[config.mk]
export PLATFORM = ihp-sg13g2
export DESIGN_NAME = divconv_ctrl
export DESIGN_NICKNAME = d
export VERILOG_FILES = /design/src/rtl/divconv_pkg.sv /design/src/rtl/divconv_ctrl.sv
export SDC_FILE = /design/constraint.sdc
export NUM_CORES = 1
export LEC_CHECK = 0
export ABC_AREA = 1
export BUFFER_PORTS_ARGS = -buffer_cell sg13g2_buf_2
export CAP_MARGIN = 10
export CELL_PAD_IN_SITES_DETAIL_PLACEMENT = 0
export CELL_PAD_IN_SITES_GLOBAL_PLACEMENT = 1
export CORE_MARGIN = 24
export CORE_UTILIZATION = 29
export CTS_BUF_LIST = sg13g2_buf_8
export DETAILED_ROUTE_END_ITERATION = 7
export GPL_TIMING_DRIVEN = 0
export PLACE_DENSITY_LB_ADDON = 0.05
export SLEW_MARGIN = 20
export SYNTH_ARGS = -nofsm -noshare
export SYNTH_HDL_FRONTEND = slang
export SYNTH_SLANG_ARGS = --single-unit
export TNS_END_PERCENT = 20
[constraint.sdc]
create_clock -name Clk -period 0.97 [get_ports Clk]
set_input_delay 0.1455 -clock Clk [delete_from_list [all_inputs] [get_ports Clk]]
set_output_delay 0.1455 -clock Clk [all_outputs]
set_load 0.05 [all_outputs]
[src/rtl/divconv_pkg.sv]
// Shared types and constants for the divconv control sequencer.
package divconv_pkg;

  localparam int unsigned ITER_CNT_W = 4;

  localparam logic [1:0] SEL_A_INIT    = 2'b10;
  localparam logic [1:0] SEL_A_ITER    = 2'b00;
  localparam logic [1:0] SEL_B_INIT    = 2'b00;
  localparam logic [1:0] SEL_B_ITER_B  = 2'b10;
  localparam logic [1:0] SEL_B_ITER_AC = 2'b11;

  typedef enum logic [3:0] {
    StIdle,
    StInitBSetup,
    StInitBLoad,
    StInitAcSetup,
    StInitAcLoad,
    StIterBSetup,
    StIterBLoad,
    StIterAcSetup,
    StIterAcLoad,
    StDone
  } divconv_state_t;

  typedef struct packed {
    logic       busy;
    logic       done;
    logic [1:0] sel_muxa;
    logic [1:0] sel_muxb;
    logic       load_rega;
    logic       load_regb;
    logic       load_regc;
  } divconv_ctrl_t;

  // Output word for the cycle spent in state s; Setup and Load share selects.
  function automatic divconv_ctrl_t ctrl_decode(divconv_state_t s);
    divconv_ctrl_t c;
    c = '0;
    case (s)
      StInitBSetup, StInitBLoad: begin
        c.busy      = 1'b1;
        c.sel_muxa  = SEL_A_INIT;
        c.sel_muxb  = SEL_B_INIT;
        c.load_regb = (s == StInitBLoad);
      end
      StInitAcSetup, StInitAcLoad: begin
        c.busy      = 1'b1;
        c.sel_muxa  = SEL_A_INIT;
        c.sel_muxb  = SEL_B_INIT;
        c.load_rega = (s == StInitAcLoad);
        c.load_regc = (s == StInitAcLoad);
      end
      StIterBSetup, StIterBLoad: begin
        c.busy      = 1'b1;
        c.sel_muxa  = SEL_A_ITER;
        c.sel_muxb  = SEL_B_ITER_B;
        c.load_regb = (s == StIterBLoad);
      end
      StIterAcSetup, StIterAcLoad: begin
        c.busy      = 1'b1;
        c.sel_muxa  = SEL_A_ITER;
        c.sel_muxb  = SEL_B_ITER_AC;
        c.load_rega = (s == StIterAcLoad);
        c.load_regc = (s == StIterAcLoad);
      end
      StDone:  c.done = 1'b1;
      default: c = '0;
    endcase
    return c;
  endfunction

endpackage

[src/rtl/divconv_ctrl.sv]
// Control sequencer for the divconv convergence divider: init step, then ITERATIONS refinements.
// Optional abort input when DIVCONV_CTRL_ABORT_EN is defined.
module divconv_ctrl
  import divconv_pkg::*;
#(
  parameter int unsigned ITERATIONS = 2
) (
  input  logic       Clk,
  input  logic       Rst_n,
`ifdef DIVCONV_CTRL_ABORT_EN
  input  logic       abort,
`endif
  input  logic       start,
  output logic       busy,
  output logic       done,
  output logic [1:0] sel_muxa,
  output logic [1:0] sel_muxb,
  output logic       load_rega,
  output logic       load_regb,
  output logic       load_regc
);

  if (ITERATIONS < 1 || ITERATIONS > 15) begin : gen_iter_check
    $error("divconv_ctrl: ITERATIONS must be in 1..15");
  end

  localparam logic [ITER_CNT_W-1:0] LastIter = ITER_CNT_W'(ITERATIONS - 1);

  divconv_state_t          state_q, state_d;
  logic [ITER_CNT_W-1:0]   cnt_q, cnt_d;
  divconv_ctrl_t           ctrl_q;
  logic                    abort_req;

`ifdef DIVCONV_CTRL_ABORT_EN
  assign abort_req = abort & ctrl_q.busy;
`else
  assign abort_req = 1'b0;
`endif

  always_comb begin
    state_d = state_q;
    cnt_d   = cnt_q;
    unique case (state_q)
      StIdle:        if (start) state_d = StInitBSetup;
      StInitBSetup:  state_d = StInitBLoad;
      StInitBLoad:   state_d = StInitAcSetup;
      StInitAcSetup: state_d = StInitAcLoad;
      StInitAcLoad: begin
        state_d = StIterBSetup;
        cnt_d   = '0;
      end
      StIterBSetup:  state_d = StIterBLoad;
      StIterBLoad:   state_d = StIterAcSetup;
      StIterAcSetup: state_d = StIterAcLoad;
      StIterAcLoad: begin
        cnt_d   = cnt_q + ITER_CNT_W'(1);
        state_d = (cnt_q == LastIter) ? StDone : StIterBSetup;
      end
      StDone:        state_d = start ? StInitBSetup : StIdle;
      default:       state_d = StIdle;
    endcase
    if (abort_req) state_d = StIdle;
  end

  // Outputs are decoded from the next state so they are registered yet aligned with the state.
  always_ff @(posedge Clk) begin
    if (!Rst_n) begin
      state_q <= StIdle;
      cnt_q   <= '0;
      ctrl_q  <= '0;
    end else begin
      state_q <= state_d;
      cnt_q   <= cnt_d;
      ctrl_q  <= ctrl_decode(state_d);
    end
  end

  assign busy      = ctrl_q.busy;
  assign done      = ctrl_q.done;
  assign sel_muxa  = ctrl_q.sel_muxa;
  assign sel_muxb  = ctrl_q.sel_muxb;
  assign load_rega = ctrl_q.load_rega;
  assign load_regb = ctrl_q.load_regb;
  assign load_regc = ctrl_q.load_regc;

endmodule

==> results of run 1 <==
placed cells by master, fill, tap and decap left out, types with 6 or more instances in the layout:
master and instances:
buf_1 17, dfrbpq_1 9, nand3_1 6, nand2_2 8
tiehi 15, nor2_1 11, nand2_1 6, dfrbpq_2 6
buf_2 12, nor2_2 12
registers in the layout, indices dropped and copies added, names as in the netlist:
signal / flops
busy: 1
cnt_q: 4
done: 1
load_regb: 1
load_regc: 1
sel_muxa: 1
sel_muxb: 2
state_q: 4
where the power goes:
group,total [W],internal [W],switching (W)
Sequential,0.000886,0.000876,0.0000107
Combinational,0.000164,0.0000555,0.000108
Clock,0.000559,0.000381,0.000178
Total,0.00161,0.00131,0.000297
kinds of logic (layout without fill, tap and decap cells):
family / count (synthesis) / after routing
buffers and inverters: 12 / 45
other: 2 / 16
AOI/OAI and AO/OA: 7 / 7
DFF: 15 / 15
and+or+nand+nor: 58 / 58
worst paths after layout:
| kind | from | endpoint | slack, ps |
|---|---|---|---|
| min reg2reg | cnt_q[3]$_SDFFE_PN0P_ | cnt_q[3]$_SDFFE_PN0P_ | 300 |
| min | Rst_n | cnt_q[3]$_SDFFE_PN0P_ | 190 |
| max | state_q[1]$_SDFF_PN0_ | busy$_SDFF_PN0_ | 3 |
| max reg2reg | state_q[1]$_SDFF_PN0_ | busy$_SDFF_PN0_ | 3 |
worst reg2reg max path, stage by stage, from the launching register on:
cell	delay [ps]
dfrbpq_2	200
inv_1	60
nor2_2	50
nand3_1	50
nand2_2	50
nor2_2	90
nand2b_1	90
nand2_2	60
nor3_2	140
nor2_1	60
layout make-up:
type                            count  area, µm²  share of cell area, %
Clock buffer                        5      117.9                  6.075
Tie cell                           16      116.1                  5.981
Clock inverter                      1      5.443                 0.2804
Inverter                            9      63.50                  3.271
Multi-Input combinational cell     65      645.9                  33.27
Timing Repair Buffer               27      217.7                  11.21
Sequential cell                    15      745.7                  38.41
Buffer                              3      29.03                  1.495
through the flow:
step	TNS (ps)	hold WS, ps	std cells	utilization [%]	power, W
floorplan	0	232.6	108	-	0.0009962
global placement	-378.9	304.5	118	35.86	0.001032
detailed placement	-391.9	304.8	119	36.02	0.001032
CTS	-7.193	185.8	138	41.95	0.001618
global route	-476.8	191.9	141	43.41	0.001669
finish	0	189.6	141	43.41	0.001609
per-layer routing:
| metal | GRT usage (%) | vias up |
|---|---|---|
| Metal5 | 0 | - |
| Metal4 | 0 | 0 |
| Metal3 | 4.189 | 10 |
| Metal2 | 6.479 | 273 |
| Metal1 | - | 388 |
what timing repair did:
item | in CTS | in global routing
hold buffers | 0 | 0
setup buffers | 13 | 3
endpoints found under the setup margin | 7 | 8
hold endpoints to repair | 0 | 0
gates resized for setup | 16 | 11
pin swaps | 9 | 8
==> impl_metrics.json, run 1 <==
{
  "grt_pass1_wl_mm": 3.808,
  "detail_route.vias_per_cell": 4.759,
  "root_buffer": "buf_8",
  "route.metal3.wl_mm": 1.039,
  "antenna_found_initial": 0,
  "numPortBuffers": 10,
  "critPathArrivalTime_ps": 980,
  "dieWidth_um": 117.8,
  "synth_common_cells": "17 x nor2_1, 15 x dfrbpq_1, 8 x nand2_1, 7 x inv_1",
  "path_cells": "inv_1, nor2_2, nand3_1, nand2_2, nor2_2, nand2b_1, nand2_2, nor3_2, nor2_1",
  "status": "completed",
  "synth-seq-cells": 15,
  "finalSetupViolCount": 0,
  "cp_data_required_time_ps": 980,
  "drive_gt1_share_pct": 41.13,
  "wirelength_mm": 2.491,
  "min_period_over_period_pct": 99.67,
  "cp.depth": 9,
  "core_um2": 4473,
  "cts_buffers": 5,
  "ys_seq_area_share_pct": 52.06,
  "slowest_stage": "dfrbpq_2",
  "maxCapViolations": 0,
  "path_delay_family": "simple AND/OR/NAND/NOR gates",
  "dpl_worst_slack_ps": -105.1,
  "yosys.cell_types.count": 21,
  "grt_pass1_vias": 657,
  "diodes": 0,
  "num_rows": 17,
  "peakVddDrop_v": 0.004738,
  "ios": 12,
  "drc": 0,
  "holdPathStages": 3,
  "synth_area_leaders": "dfrbpq_1 52%, nor2_1 8.7%, nand2_2 4.6%, nor2_2 4.6%, nand2_1 4.1%",
  "fin_skew_ps": 3.113,
  "hold_viol_final": 0,
  "fanout_violations": 0,
  "synth_xor_area_share_pct": 0,
  "drt_iter0_drc": 27,
  "postSynthCellCount": 94,
  "setup_ws_ps": 3.227,
  "worst_pin_slew_ps": 177.0,
  "yosysMostFrequentCell": "nor2_1",
  "worstSetupEndpointType": "register",
  "synth_compound_area_share_pct": 4.499,
  "wl_metal2_mm": 1.404,
  "clock_latency_ps": 140,
  "grt_max_degree": 9,
  "firstDrtPassIters": 4,
  "syn-mean-instance-area_um2": 15.02,
  "ys.flop_type": "dfrbpq_1",
  "syn2layout_area_growth_pct": 37.53,
  "nFillCells": 300,
  "synthMuxAreaShare_pct": 0,
  "finalCriticalPeriod_ps": 966.8,
  "fin_area_um2": 1941,
  "cp_max_fo": 5,
  "dieArea_um2": 13870,
  "cts_sinks": 15,
  "final_nets": 145,
  "taps": 0,
  "ys_warn_count": 1,
  "wl_metal4_um": 47,
  "mappedNetlistArea_um2": 1412,
  "crit_type": "register to register",
  "clk_pin_slew_ps": 20,
  "gr-total-overflow": 0,
  "cts_max_path_buffers": 2,
  "synth-simple-area-share_pct": 36.38,
  "die_h_um": 117.8,
  "synth_comb_area_leader": "simple AND/OR/NAND/NOR gates",
  "htreeDepth": 2,
  "synth_area_leader_cell": "dfrbpq_1",
  "cts_tree": "built",
  "reg2reg_depth": 9,
  "leakagePower_nw": 163.6,
  "grt_usage_pct": 2.602,
  "slew_viol_final": 0,
  "slew_headroom_pct": 92.94,
  "dpl.hpwl_mm": 1.795,
  "vias": 671,
  "wl_per_cell_um": 17.67,
  "synth_top_area_share_pct": 52.06,
  "ant_nets": 0,
  "worstSetupStartpointType": "register",
  "path_buf_inv": 1,
  "top_layer_used": "Metal4",
  "place_congestion": 0.4854,
  "p_per_area_nw_per_um2": 828.9,
  "dpl_cell_area_um2": 1611,
  "critical_path.max_stage_delay_ps": 200,
  "min_path_type": "input pin to register",
  "rsz0062_at_grt": "yes",
  "start_util_pct": 31.56,
  "fmax_ghz": 1.034
}
No activity file was read; power rests on OpenSTA's default activity.
==> run 2: changes to the inputs <==
--- a/config.mk
+++ b/config.mk
@@ -16,6 +16,7 @@
 export DETAILED_ROUTE_END_ITERATION = 7
 export GPL_TIMING_DRIVEN = 0
 export PLACE_DENSITY_LB_ADDON = 0.05
+export SETUP_SLACK_MARGIN = 0.5
 export SLEW_MARGIN = 20
 export SYNTH_ARGS = -nofsm -noshare
 export SYNTH_HDL_FRONTEND = slang
==> run 2 against run 1 <==
  * The run now ends with setup timing unresolved
  * Count of clock-buffer cells in the layout stayed put
  * Total power is 2.5% higher
  * Clock power increased by 2%
  * Die area unchanged
  * Design area increased by 6.1%
  * Cell count rose by 0.71%
  * Register-to-register slack is essentially flat
  * Sequential share of layout area fell by 2.0 points
  * Combinational power is 16% higher
==> impl_metrics.json, run 2 (synthesized netlist as in run 1, its figures left out) <==
{
  "antenna_found_initial": 0,
  "syn2layout_area_growth_pct": 45.89,
  "vias": 656,
  "taps": 0,
  "failed_checks": "setup timing",
  "final_cell_mix": "15 x tiehi, 13 x nor2_2, 13 x buf_8, 12 x buf_1, 10 x nor2_1",
  "finalSetupViolCount": 1,
  "finalCriticalPeriod_ps": 978.4,
  "utilization_pct": 46.04,
  "min_path_type": "input pin to register",
  "grt_usage_pct": 2.704,
  "cts_max_path_buffers": 2,
  "cts_buffers": 5,
  "cp_max_fo": 4,
  "dieArea_um2": 13870,
  "num_rows": 17,
  "htreeDepth": 2,
  "place_congestion": 0.4772,
  "min_period_over_period_pct": 100.9,
  "diodes": 0,
  "final_common_cell": "tiehi",
  "wl_per_cell_um": 17.40,
  "detail_route.vias_per_cell": 4.620,
  "clock_latency_ps": 140,
  "fmax_ghz": 1.022,
  "slew_headroom_pct": 94.66,
  "drive_gt1_share_pct": 43.66,
  "cts_tree": "built",
  "hold_ws_ps": 183.0,
  "dpl.hpwl_mm": 1.825,
  "wirelength_mm": 2.471,
  "dpl_worst_slack_ps": -57.41,
  "cp_data_required_time_ps": 980,
  "gr-total-overflow": 0,
  "rsz0062_at_grt": "yes",
  "status": "finished with violations",
  "maxCapViolations": 0,
  "die_h_um": 117.8,
  "drt_iter0_drc": 22,
  "numPortBuffers": 10,
  "fin_skew_ps": 4.434,
  "final_nets": 145,
  "setup_ws_ps": -8.385,
  "cts_sinks": 15,
  "grt_pass1_vias": 697,
  "grt_pass1_wl_mm": 3.960,
  "critPathArrivalTime_ps": 990,
  "clockPowerShare_pct": 34.5,
  "p_seq_share_pct": 54.0,
  "worstSetupStartpointType": "register",
  "grt_max_degree": 9,
  "ios": 12,
  "internal_power_w": 0.001344,
  "firstDrtPassIters": 4,
  "drc": 0,
  "crit_type": "register to register",
  "switching_share_pct": 18.53,
  "fanout_violations": 0,
  "clk_pin_slew_ps": 30,
  "peakVddDrop_v": 0.006653,
  "leakagePower_nw": 164.4,
  "root_buffer": "buf_8",
  "dieWidth_um": 117.8,
  "pwr-share-comb_pct": 11.5,
  "worstSetupEndpointType": "register",
  "slew_viol_final": 0,
  "p_per_area_nw_per_um2": 801.3,
  "hold_viol_final": 0,
  "ctsHoldBuffers": 0,
  "worst_pin_slew_ps": 133.8,
  "start_util_pct": 31.56,
  "ant_nets": 0,
  "core_um2": 4473,
  "p_switching_w": 0.0003057,
  "power.total_w": 0.001650
}
run 2: cell count changes in the layout (fill, tap and decap cells not counted), sizes merged:
cell,delta
inv,+1
run 2: layout make-up:
class	instances	area [µm²]
tie cells	16	116.1
flip-flops and latches	15	749.3
repair buffers	27	341.1
plain buffers	3	30.84
fillers	276	2413
multi-input cells	65	631.4
clock buffers	5	117.9
inverters	9	61.69
clock inverters	2	10.89
run 2: path summary, 6_finish.rpt:
path	to	cells past startpoint	slack [ps]	startpoint
setup reg to reg	sel_muxa[1]$_SDFF_PN0_	9	-8	state_q[2]$_SDFF_PN0_
hold / removal	cnt_q[3]$_SDFFE_PN0P_	3	180	Rst_n
hold reg to reg	cnt_q[3]$_SDFFE_PN0P_	1	300	cnt_q[3]$_SDFFE_PN0P_
setup / recovery	sel_muxa[1]$_SDFF_PN0_	9	-8	state_q[2]$_SDFF_PN0_
run 2: stage by stage:
step | cell area, µm² | std cells | setup TNS, ps
finish | 2059 | 142 | -8.385
global route | 2059 | 142 | -519.2
CTS | 1892 | 142 | 0
detailed placement | 1626 | 119 | -161.9
global placement | 1618 | 118 | -203.6
floorplan | 1528 | 108 | 0
run 2: routing by layer:
layer   vias to the layer above  wire length (µm)  GRT usage [%]
Metal1                      385                 -              -
Metal3                        0              1127          4.677
Metal4                        0                 0              0
Metal2                      271              1344          6.311
Metal5                        -                 0              0
run 2: repair_timing:
action | CTS | global route
pin swaps | 10 | 3
endpoints found under the setup margin | 23 | 23
resized for setup | 7 | 34
setup buffers | 16 | 0
run 2: power by group through the flow:
stage / logic [W] / clock network, W / registers (W)
2_1_floorplan: 0.0000815 / 0 / 0.000919
3_3_place_gp: 0.000142 / 0 / 0.000893
4_1_cts: 0.000159 / 0.000582 / 0.000886
3_5_place_dp: 0.000143 / 0 / 0.000893
5_1_grt: 0.000209 / 0.000612 / 0.000895
6_report: 0.000190 / 0.000569 / 0.000892
run 2: worst max-delay path, cell delays in order (launching register included):
cell      delay (ps)
dfrbpq_2         200
nor2_2           100
buf_1             90
buf_1             60
buf_1             60
buf_1             60
nand3_1           80
nand2_2           60
nor3_2            40
nor3_1            90
